[src/rtl/alu_pkg.sv]
// Shared ALU opcodes and sequencer state encoding.
// Imported by the ALU and by every block that drives it.
package alu_pkg;

   localparam logic [4:0] A_NOP = 5'h00;
   localparam logic [4:0] A_ADD = 5'h01;
   localparam logic [4:0] A_SUB = 5'h02;
   localparam logic [4:0] A_AND = 5'h03;
   localparam logic [4:0] A_OR  = 5'h04;
   localparam logic [4:0] A_XOR = 5'h05;
   localparam logic [4:0] A_NOR = 5'h06;

   typedef enum logic [1:0] {
      S_IDLE = 2'd0,
      S_RUN  = 2'd1,
      S_DONE = 2'd2
   } seq_state_e;

endpackage

[src/rtl/alu_seq_driver.sv]
// Generalised Fibonacci sequencer driving an external combinational ALU.
// Optional ALU_SEQ_OVF_EN: adds ovf port and aborts RUN on signed overflow.
module alu_seq_driver
   import alu_pkg::*;
#(
   parameter int DATA_W = 32,
   parameter int CNT_W  = 8
) (
   input  logic              clk,
   input  logic              rst_n,
   input  logic              start,
   input  logic [DATA_W-1:0] f0,
   input  logic [DATA_W-1:0] f1,
   input  logic [CNT_W-1:0]  n,
   output logic              busy,
   output logic              done,
   output logic [DATA_W-1:0] result,
   output logic [DATA_W-1:0] alu_a,
   output logic [DATA_W-1:0] alu_b,
   output logic [4:0]        alu_op,
`ifdef ALU_SEQ_OVF_EN
   output logic              ovf,
`endif
   input  logic [DATA_W-1:0] alu_out
);

   seq_state_e        state_q, state_d;
   logic [DATA_W-1:0] prev_q, prev_d;
   logic [DATA_W-1:0] cur_q, cur_d;
   logic [DATA_W-1:0] result_q, result_d;
   logic [CNT_W-1:0]  cnt_q, cnt_d;
   logic [CNT_W-1:0]  target_q, target_d;
   logic [CNT_W:0]    cnt_inc;

   // One extra bit so n at its maximum cannot wrap before the compare.
   assign cnt_inc = {1'b0, cnt_q} + {{CNT_W{1'b0}}, 1'b1};

`ifdef ALU_SEQ_OVF_EN
   logic ovf_q, ovf_d;
   logic ovf_det;

   assign ovf_det = (prev_q[DATA_W-1] == cur_q[DATA_W-1]) &&
                    (alu_out[DATA_W-1] != prev_q[DATA_W-1]);
   assign ovf     = ovf_q;
`endif

   always_ff @(posedge clk) begin
      if (!rst_n) begin
         state_q  <= S_IDLE;
         prev_q   <= '0;
         cur_q    <= '0;
         result_q <= '0;
         cnt_q    <= '0;
         target_q <= '0;
`ifdef ALU_SEQ_OVF_EN
         ovf_q    <= 1'b0;
`endif
      end else begin
         state_q  <= state_d;
         prev_q   <= prev_d;
         cur_q    <= cur_d;
         result_q <= result_d;
         cnt_q    <= cnt_d;
         target_q <= target_d;
`ifdef ALU_SEQ_OVF_EN
         ovf_q    <= ovf_d;
`endif
      end
   end

   always_comb begin
      state_d  = state_q;
      prev_d   = prev_q;
      cur_d    = cur_q;
      result_d = result_q;
      cnt_d    = cnt_q;
      target_d = target_q;
`ifdef ALU_SEQ_OVF_EN
      ovf_d    = ovf_q;
`endif
      unique case (state_q)
         S_IDLE: begin
            if (start) begin
               prev_d   = f0;
               cur_d    = f1;
               cnt_d    = CNT_W'(1);
               target_d = n;
`ifdef ALU_SEQ_OVF_EN
               ovf_d    = 1'b0;
`endif
               if (n == '0) begin
                  state_d  = S_DONE;
                  result_d = f0;
               end else if (n == CNT_W'(1)) begin
                  state_d  = S_DONE;
                  result_d = f1;
               end else begin
                  state_d  = S_RUN;
               end
            end
         end
         S_RUN: begin
            prev_d = cur_q;
            cur_d  = alu_out;
            cnt_d  = cnt_inc[CNT_W-1:0];
            if (cnt_inc == {1'b0, target_q}) begin
               state_d  = S_DONE;
               result_d = alu_out;
            end
`ifdef ALU_SEQ_OVF_EN
            if (ovf_det) begin
               ovf_d    = 1'b1;
               state_d  = S_DONE;
               result_d = alu_out;
            end
`endif
         end
         S_DONE: state_d = S_IDLE;
         default: state_d = S_IDLE;
      endcase
   end

   always_comb begin
      busy   = (state_q != S_IDLE);
      done   = (state_q == S_DONE);
      result = result_q;
      alu_a  = '0;
      alu_b  = '0;
      alu_op = A_NOP;
      if (state_q == S_RUN) begin
         alu_a  = prev_q;
         alu_b  = cur_q;
         alu_op = A_ADD;
      end
   end

endmodule
[config.mk]
export PLATFORM = ihp-sg13g2
export DESIGN_NAME = alu_seq_driver
export DESIGN_NICKNAME = d
export VERILOG_FILES = /design/src/rtl/alu_pkg.sv /design/src/rtl/alu_seq_driver.sv
export SDC_FILE = /design/constraint.sdc
export NUM_CORES = 1
export LEC_CHECK = 0
export BUFFER_PORTS_ARGS = -buffer_cell sg13g2_buf_2
export CAP_MARGIN = 10
export CORE_MARGIN = 20
export CORE_UTILIZATION = 50
export CTS_BUF_LIST = sg13g2_buf_8
export CTS_CLUSTER_DIAMETER = 120
export DETAILED_ROUTE_END_ITERATION = 10
export GPL_TIMING_DRIVEN = 0
export PLACE_DENSITY = 0.8
export SLEW_MARGIN = 20
export SYNTH_ARGS = -nofsm -noshare
export SYNTH_HDL_FRONTEND = slang
export SYNTH_SLANG_ARGS = --single-unit
[constraint.sdc]
create_clock -name clk -period 1.5 [get_ports clk]
set_clock_uncertainty 0.2 [all_clocks]
set_input_delay 0.3 -clock clk [delete_from_list [all_inputs] [get_ports clk]]
set_output_delay 0.3 -clock clk [all_outputs]
set_load 0.02 [all_outputs]
Word level (Yosys, flattened, before mapping)
Cells that the tools add are included.
{"block": "word_totals", "in_bits": 107, "word_cells": 41, "reg_bits": 114}
{"block": "classes", "n_reduce_logical": 8, "add_sub_neg": 1, "eq_ne": 7, "muxes": 19}
{"op": "32-bit two-way mux", "n": 8}
{"op": "32-bit one-hot mux with 2 select lines", "n": 3}
{"op": "8-bit one-hot mux with 2 select lines", "n": 1}
{"op": "8-bit by 1-bit adder with 9-bit output (second input constant)", "n": 1}
{"op": "9-bit by 8-bit == test with 1-bit output", "n": 1}
{"op": "8-bit by 1-bit == test with 1-bit output (second input constant)", "n": 1}
{"op": "8-bit logical NOT", "n": 1}
{"op": "2-bit two-way mux", "n": 4}
{"op": "8-bit two-way mux", "n": 1}
{"op": "2-bit AND reduction", "n": 3}
{"op": "2-bit != test (second input constant)", "n": 2}
{"op": "2-bit one-hot mux with 2 select lines", "n": 1}
{"op": "4-bit AND reduction", "n": 1}
{"op": "2-bit nonzero test", "n": 2}
{"op": "3-bit != test (second input constant)", "n": 1}
{"op": "2-bit by 1-bit == test with 1-bit output (second input constant)", "n": 1}
{"op": "2-bit == test (second input constant)", "n": 1}
{"op": "2-bit logical NOT", "n": 1}
{"op": "1-bit two-way mux", "n": 1}

Logic depth before layout (Yosys ltp)
Gate-level depths: netlist (run 1).
{"block": "logic_depth", "word_depth": 5, "depth_mapped": 10, "mapped_depth_nobuf": 7}

Least setup slack after synthesis (run 1)
Ideal clock, no wire load.
{"block": "synth_path", "kind": "input port to flip-flop", "startpoint": "input port n[2]", "endpoint": "register result_q[10], in the netlist result[10]", "stages": 8, "setup_time_ns": 0.118, "path_slack_ns": -0.043, "arrival_time_ns": 1.225, "n_path_buf": 2, "cell_sequence": "or4_1 > or3_1 > a21oi_2 > and2_1 > a22oi_1 > buf_8 > buf_16 > mux2_1"}
{"block": "synth_via", "elab_chain_len": 4}
{"item": "start: declaration", "line": "alu_seq_driver.sv:14", "source": "input logic [CNT_W-1:0] n,"}
{"item": "8-bit logical NOT", "line": "alu_seq_driver.sv:91", "source": "if (n == '0) begin"}
{"item": "32-bit two-way mux", "line": "alu_seq_driver.sv:91"}
{"item": "32-bit two-way mux", "line": "alu_seq_driver.sv:83", "source": "if (start) begin"}
{"item": "32-bit one-hot mux with 2 select lines", "line": "alu_seq_driver.sv:81", "source": "unique case (state_q)"}
{"item": "end signal: assignment", "line": "alu_seq_driver.sv:62", "source": "result_q <= result_d;"}
{"item": "end: declaration", "line": "alu_seq_driver.sv:30", "source": "logic [DATA_W-1:0] result_q, result_d;"}
Parallel ways exist; a longest one is shown, timed or not. The select of a mux whose other input is x is not followed.
A chain may end at the register's enable or synchronous reset.

Worst setup path after layout (run 1)
{"block": "layout_path", "startpoint": "register state_q[1]", "endpoint": "output port alu_a[22]"}
{"block": "layout_via", "elab_chain_len": 2}
{"item": "start: declaration", "line": "alu_seq_driver.sv:27", "source": "seq_state_e state_q, state_d;"}
{"item": "start signal: assignment", "line": "alu_seq_driver.sv:59", "source": "state_q <= state_d;"}
{"item": "2-bit by 1-bit == test with 1-bit output", "line": "alu_seq_driver.sv:130", "source": "if (state_q == S_RUN) begin"}
{"item": "32-bit two-way mux", "line": "alu_seq_driver.sv:130"}
{"item": "end: declaration", "line": "alu_seq_driver.sv:18", "source": "output logic [DATA_W-1:0] alu_a,"}
No other way between the ends.

==> results of run 1 <==
-- cells by family after synthesis --
kind of cell	count (synthesis)
other	2
and+or+nand+nor	314
xor gates and xnor gates	6
buffers and inverters	91
DFF	114
AOI/OAI and AO/OA	253
muxes	40
-- synth_stat cells (5+ instances only) --
cell | count | area, sq um
dfrbpq_1 | 114 | 5580
a221oi_1 | 35 | 508
a21oi_1 | 135 | 1220
o21ai_1 | 71 | 644
a22oi_1 | 8 | 86.8
buf_1 | 52 | 377
buf_2 | 20 | 181
buf_8 | 5 | 118
nor2_1 | 79 | 573
nand2_1 | 69 | 501
nor2b_1 | 36 | 327
and2_1 | 109 | 989
mux2_1 | 38 | 689
inv_1 | 9 | 49.0
-- worst max-delay path: stages, from the launching register on --
cell and delay, ps:
dfrbpq_2 190, inv_4 30, buf_8 70, nand2_2 70, buf_16 100, inv_8 30, buf_16 70, buf_16 60
buf_16 70, buf_16 70, buf_16 70, and2_1 110, buf_8 90
-- flip-flops by register name, indices dropped and copies added, names as in the netlist --
name	flops
prev_q	32
target_q	8
cnt_q	8
state_q	2
result	32
cur_q	32
-- cell type report --
| cell class | instances | area, sq um |
|---|---|---|
| multi-input combinational | 613 | 6040 |
| sequential | 114 | 5600 |
| fill | 938 | 4890 |
| timing repair buffer | 341 | 4630 |
| clock buffer | 49 | 1160 |
| buffer | 75 | 1090 |
| tie | 118 | 856 |
| clock inverter | 14 | 76.2 |
| inverter | 9 | 68.9 |
-- path summary, 6_finish.rpt --
kind / from / endpoint / slack (ps)
min: f0[5] / prev_q[5] / 30
max: state_q[1] / alu_a[22] / -320
min reg2reg: cur_q[10] / cur_q[10] / 100
max reg2reg: cnt_q[3] / result[12] / -220
-- metal layers --
| metal | vias to the layer above | part of all wire [%] | track usage, % |
|---|---|---|---|
| Metal3 | 459 | 43 | 20.9 |
| Metal4 | 13 | 7.7 | 1.24 |
| Metal5 | - | 0.23 | 0.0356 |
| Metal2 | 3611 | 49 | 32.6 |
| Metal1 | 3811 | - | - |
-- through the flow --
step	utilization [%]	cell area (sq um)	setup slack (ps)	instances	setup TNS [ps]
floorplan	-	13300	-38.0	936	-1140
global placement	62.2	15200	-326	1140	-25230
detailed placement	64.4	15700	-1060	1213	-101230
CTS	77.7	18900	-403	1317	-27770
global route	80.0	19500	-393	1333	-34550
finish	80.0	19500	-322	1333	-26650
-- power groups by stage --
| stage | clock network, mW | registers, mW | logic [mW] |
|---|---|---|---|
| after global routing | 3.75 | 4.60 | 2.24 |
| after global placement | 0 | 4.59 | 1.35 |
| after CTS | 3.58 | 4.57 | 1.91 |
| final | 3.58 | 4.58 | 2.11 |
| after detailed placement | 0 | 4.60 | 1.47 |
| after floorplan | 0 | 4.61 | 0.843 |
-- what timing repair did --
item | in CTS | in global routing
gates resized for setup | 250 | 66
setup buffers | 54 | 26
pin swaps | 24 | 9
hold endpoints to repair | 2 | 0
endpoints found under the setup margin | 180 | 178
gates cloned | 0 | 0
hold buffers | 2 | 0
==> impl_results.md, run 1 <==
- Status: finished, violations left
- Failing checks: max-fanout violations, negative setup slack
- Max Freq: 549 MHz
- Final setup margin: -322 ps
- Sequential area share after synthesis: between 40% and 50%
- Rows: 41
- Metal4 WL: 3.14 mm
- Detailed-route via count: 7,894
- Initial Util: 51.2%
- Clk pwr share: 34.9%
- Die Width: 198 um
- # IOs: between 200 and 250
- Slew margin rel.: 91.0%
- # Taps: 0
- P_leak: 519 nW
- CP Class: reg2out
- Share of cells above drive strength 1: around a third
- Total GRT Usage: a little over an eighth
- Max-slew violations: 0
- Detailed Routing Iterations Pass 1: 4
- Final WL: 40.8 mm
- CTS sink cnt: between 100 and 150
- Cell-internal power: 7.99 mW
- Max-cap violations: 0
- Critical path capture point type: output pin
- Top_reg_cell synth: dfrbpq_1
- Depth of the CTS H-tree: 5
- Syn_area_per_cell: 15.2 sq um
- Register bit total from synthesis: 114
- Full die area: 39,200 sq um
- Worst-case clock buffer depth: 3
- Cells after synthesis: roughly 800
- Vias in the first global route: between 7,000 and 8,000
- Max-fanout violation count: 1
- Nets: 1,428
- # setup viols final: 134
- CORE AREA: 24,400 sq um
- Unique masters post-synth: 35
- Clock Pin Slew Worst Setup and Hold Paths: 30 ps
- Final worst-path cycle share: 121%
- Arrival time at the worst endpoint: roughly 1300 ps
- CTS Buf Count: 49
- Most common cell after layout, fill and taps aside: buf_2
- PortBufs: 204
- Largest family of logic cells by synthesized area: simple AND/OR/NAND/NOR gates
- Root buf cell: buf_8
- Simple-gate area share of the yosys netlist: 21.1%
- P per Cell Area: 526 nW/um^2
- Hold path depth: 3
- Mux share of post-synthesis cell area: 5.84%
- Critical path required time: 1000 ps
- Psw: 2.28 mW
- Sequential power share: 44.6%
- Logic pwr share: between 20% and 30%
- Chip height: just under 200 um
- DRC Markers: 0
- Worst hold path class: in2reg
- Antenna diodes: 0
- Synth warnings: 1
- Area added between synthesis and finish: 56.3%
- First-pass GRT wire length: between 50 and 60 mm
- Routed length on Metal2: 20.1 mm
- Worst skew pair latency: approximately 300 ps
- GRT overflow: 0
- Routed Metal3 length: between 15 and 20 mm
- Gpl congestion: roughly 0.57
- Commonest cells after routing, fill and taps aside: buf_2 (192), a21oi_1 (134), buf_8 (133), tiehi (114), dfrbpq_1 (108)
- CTS tree: built
- XOR/XNOR share of the synthesized area: 0.698%
- CP Launch Type: register
- Tot Pwr: 10.3 mW
- Hold Vio Cnt, Final: 0
- Detail Route Antenna Nets: 0
- Iter 0 DRT Violations: around 620
- Avg WL per Cell: roughly 30 um
- Initial antenna violation count: 0
- Mapped cell area: between 10,000 and 15,000 sq um
- Slew @ Worst Pin: roughly 220 ps
- RSZ-0062 raised after global routing: true
- CP Max Fanout: 8
- Hold_ws: 25.6 ps
- Post-synthesis compound-gate area fraction: 20.2%
- Sw Ratio: ~22%
- DP HPWL: 30.3 mm
- Worst R2R Path Depth: 9
- Vias/cell: 5.92
- Largest net degree at the start of global routing: 17
- Min Tclk post-route: 1820 ps
- Maximum vdd drop: 7.40 mV
(Power assumes the default switching activity.)
==> run 2: changes to the inputs <==
--- a/config.mk
+++ b/config.mk
@@ -5,7 +5,7 @@
 export SDC_FILE = /design/constraint.sdc
 export NUM_CORES = 1
 export LEC_CHECK = 0
-export BUFFER_PORTS_ARGS = -buffer_cell sg13g2_buf_2
+export BUFFER_PORTS_ARGS = -buffer_cell sg13g2_buf_4
 export CAP_MARGIN = 10
 export CORE_MARGIN = 20
 export CORE_UTILIZATION = 50
==> run 2 against run 1 <==
Fmax decreased by 3.0%. Register-to-register slack lost 70 ps. Critical endpoint is now alu_a[14]. Largest cell class is now buffers. Largest power group unchanged. Via count increased by 5.9%. Flip-flop and latch count is the same. Combinational power grew 14%. Design area up 7.3%. Worst setup slack worse by 57 ps. Clock power barely moved. Sequential share of layout area decreased by 1.9 points. Utilization is 5.9 points higher. First-iteration DRC count is 44% higher. The flow still finishes with violations (max-fanout violations, negative setup slack).
==> impl_results.md, run 2 (synthesis gave the netlist of run 1 again) <==
- Status: finished, violations left
- Failing checks: max-fanout violations, negative setup slack
- Max-fanout violation count: 1 (unchanged)
- CTS Buf Count: 49 (unchanged)
- Most common cell after layout, fill and taps aside: buf_4
- Slew @ Worst Pin: 275 ps (+50.9 ps)
- Initial Util: 51.2% (unchanged)
- Depth of the CTS H-tree: 5 (unchanged)
- CP Class: reg2out
- R2R Setup Slk: -290 ps (-70 ps)
- Worst hold path class: in2reg
- CTS tree: built
- DRC Markers: 0 (unchanged)
- Dpl ws: -1070 ps (-15.5 ps)
- Detail Route Antenna Nets: 0 (unchanged)
- Area added between synthesis and finish: 67.8%
- Chip height: 198 um (unchanged)
- Worst R2R Path Depth: 19 (+10)
- Worst r2r dst: prev_q[21]
- Routed Metal3 length: 18.9 mm (+7.5%)
- PortBufs: 204 (unchanged)
- Fin Setup TNS: -29,420 ps (-2770 ps)
- GRT overflow: 0 (unchanged)
- Antenna diodes: 0 (unchanged)
- Clock Pin Slew Worst Setup and Hold Paths: 30 ps (about the same)
- Share of cells above drive strength 1: 34.7% (+2.9 points)
- Layout Cells excl Fill: 1,341 (+0.60%)
- Nets: 1,436 (+0.56%)
- Maximum vdd drop: 12.0 mV (+63%)
- # setup viols final: 121 (-9.7%)
- Die Width: 198 um (unchanged)
- P per Cell Area: 506 nW/um^2 (-3.8%)
- CP Launch Type: register
- Arrival time at the worst endpoint: 1380 ps (+60 ps)
- # Taps: 0 (unchanged)
- Worst skew pair latency: 310 ps (about the same)
- Final setup margin: -379 ps (-57.0 ps)
- Hold path depth: 3 (unchanged)
- Worst-case clock buffer depth: 3 (unchanged)
- Max-slew violations: 0 (unchanged)
- Routed length on Metal2: 21.9 mm (+9.0%)
- Commonest cells after routing, fill and taps aside: buf_4 (162), buf_8 (140), tiehi (114), a21oi_1 (108), dfrbpq_1 (107)
- Critical path required time: 1000 ps (about the same)
- CTS sink cnt: 114 (unchanged)
- Top cell by count, worst path: buf_8
- Largest net degree at the start of global routing: 17 (unchanged)
- Hold Path Sink: prev_q[22]
- Hold Vio Cnt, Final: 0 (unchanged)
- Avg WL per Cell: 33.8 um (+10%)
- Initial antenna violation count: 0 (unchanged)
- Vias/cell: 6.24 (+5.3%)
- Critical path capture point type: output pin
- Metal4 WL: 4.51 mm (+44%)
- Final worst-path cycle share: 125% (+3.8 points)
- Multi-input gate area: 6220 sq um (+3.0%)
- Min Tclk post-route: 1880 ps (+57.0 ps)
- Total GRT Usage: 14.2% (+0.86 points)
- RSZ-0062 raised after global routing: true
- DP HPWL: 30.7 mm (+1.1%)
- Critical Path Max Stage Delay: 200 ps (about the same)
- Final WL: 45.4 mm (+11%)
- DP Area: 16,800 sq um (+7.1%)
- Slowest CP cell: dfrbpq_2
- Detailed Routing Iterations Pass 1: 5 (+1)
- Slew margin rel.: 89.0% (-2.0 points)
- Full die area: 39,200 sq um (unchanged)
- Cell area after layout: 20,900 sq um (+7.3%)
- Gpl congestion: 0.571 (+0.60%)
- # IOs: 210 (unchanged)
- Vias in the first global route: 7,918 (+1.8%)
- Max-cap violations: 0 (unchanged)
- Hold path startpoint: f0[22]
- Rows: 41 (unchanged)
- P_leak: 484 nW (-6.8%)
- Detailed-route via count: 8,363 (+5.9%)
- Root buf cell: buf_8
- CP Max Fanout: 8 (unchanged)
- Sequential cell area: 5600 sq um (about the same)
- Filler instances: 771 (-18%)
- Dpl cells: 1,213 (unchanged)
- Max Freq: 532 MHz (-3.0%)
- First-pass GRT wire length: 61.6 mm (+6.2%)
- Iter 0 DRT Violations: 891 (+44%)
- CORE AREA: 24,400 sq um (unchanged)
- CP cell instances: inv_4 > buf_8 > nand2_2 > buf_8 > inv_8 > buf_16 > buf_16 > buf_2 > buf_8 > and2_1 > buf_4
- Reg-to-Reg Start: state_q[1]
-- run 2: cell types whose count changed in the layout (fill, tap and decap cells not counted), moves of 7 or more --
cell           before  now
buf_4              22  162
a21oi_1           134  108
a21oi_2             2   28
buf_8             133  140
nor2_1             79   69
buf_2             192   44
buf_16             21   28
nor2_2              0   10
dlygate4sd3_1       2    9
-- run 2: metal layers --
| metal | GRT usage [%] | vias up | part of all wire (%) |
|---|---|---|---|
| Metal5 | 0 | - | 0.29 |
| Metal3 | 21.7 | 583 | 42 |
| Metal1 | - | 3831 | - |
| Metal4 | 0.728 | 20 | 9.9 |
| Metal2 | 36.0 | 3929 | 48 |
-- run 2: repair_timing --
| item | in CTS | in global routing |
|---|---|---|
| setup buffers | 73 | 16 |
| pin swaps | 13 | 6 |
| endpoints found under the setup margin | 179 | 179 |
| hold buffers | 7 | 2 |
| gates resized for setup | 239 | 141 |
| endpoints found under the hold margin | 7 | 2 |
-- run 2: worst max-delay path by stage --
stage	start	end	depth (start not counted)
floorplan	n[2]	result[10]	8
global placement	state_q[1]	alu_a[24]	9
detailed placement	state_q[1]	alu_a[25]	14
CTS	state_q[1]	alu_a[8]	13
global route	state_q[1]	alu_a[14]	11
finish	state_q[1]	alu_a[14]	11
-- run 2: worst max-delay path, delay by kind of cell, from the launching register on --
kind | cells | cell delay [ps]
buffers and inverters | 9 | 700
flip-flops | 1 | 200
AND/OR/NAND/NOR | 2 | 170
-- run 2: where the power goes --
| group | internal [mW] | switching, mW |
|---|---|---|
| combinational | 1.29 | 1.12 |
| sequential | 4.48 | 0.117 |
| clock | 2.41 | 1.18 |
-- run 2: layout make-up --
cell class                      count  share of cell area (%)
Inverter                            9                   0.321
Buffer                             73                    5.53
Timing Repair Buffer              351                    27.7
Clock inverter                     14                   0.364
Clock buffer                       49                    5.52
Tie cell                          118                    4.09
Multi-Input combinational cell    613                    29.7
Sequential cell                   114                    26.7
-- run 2: through the flow --
stage	hold slack (ps)	power, mW	util, %
3_5_place_dp	94.6	6.20	68.9
4_1_cts	0.477	10.2	82.5
5_1_grt	-0.0684	10.9	85.8
3_3_place_gp	91.1	6.07	66.7
6_report	11.4	10.6	85.8
2_1_floorplan	82.7	5.45	-
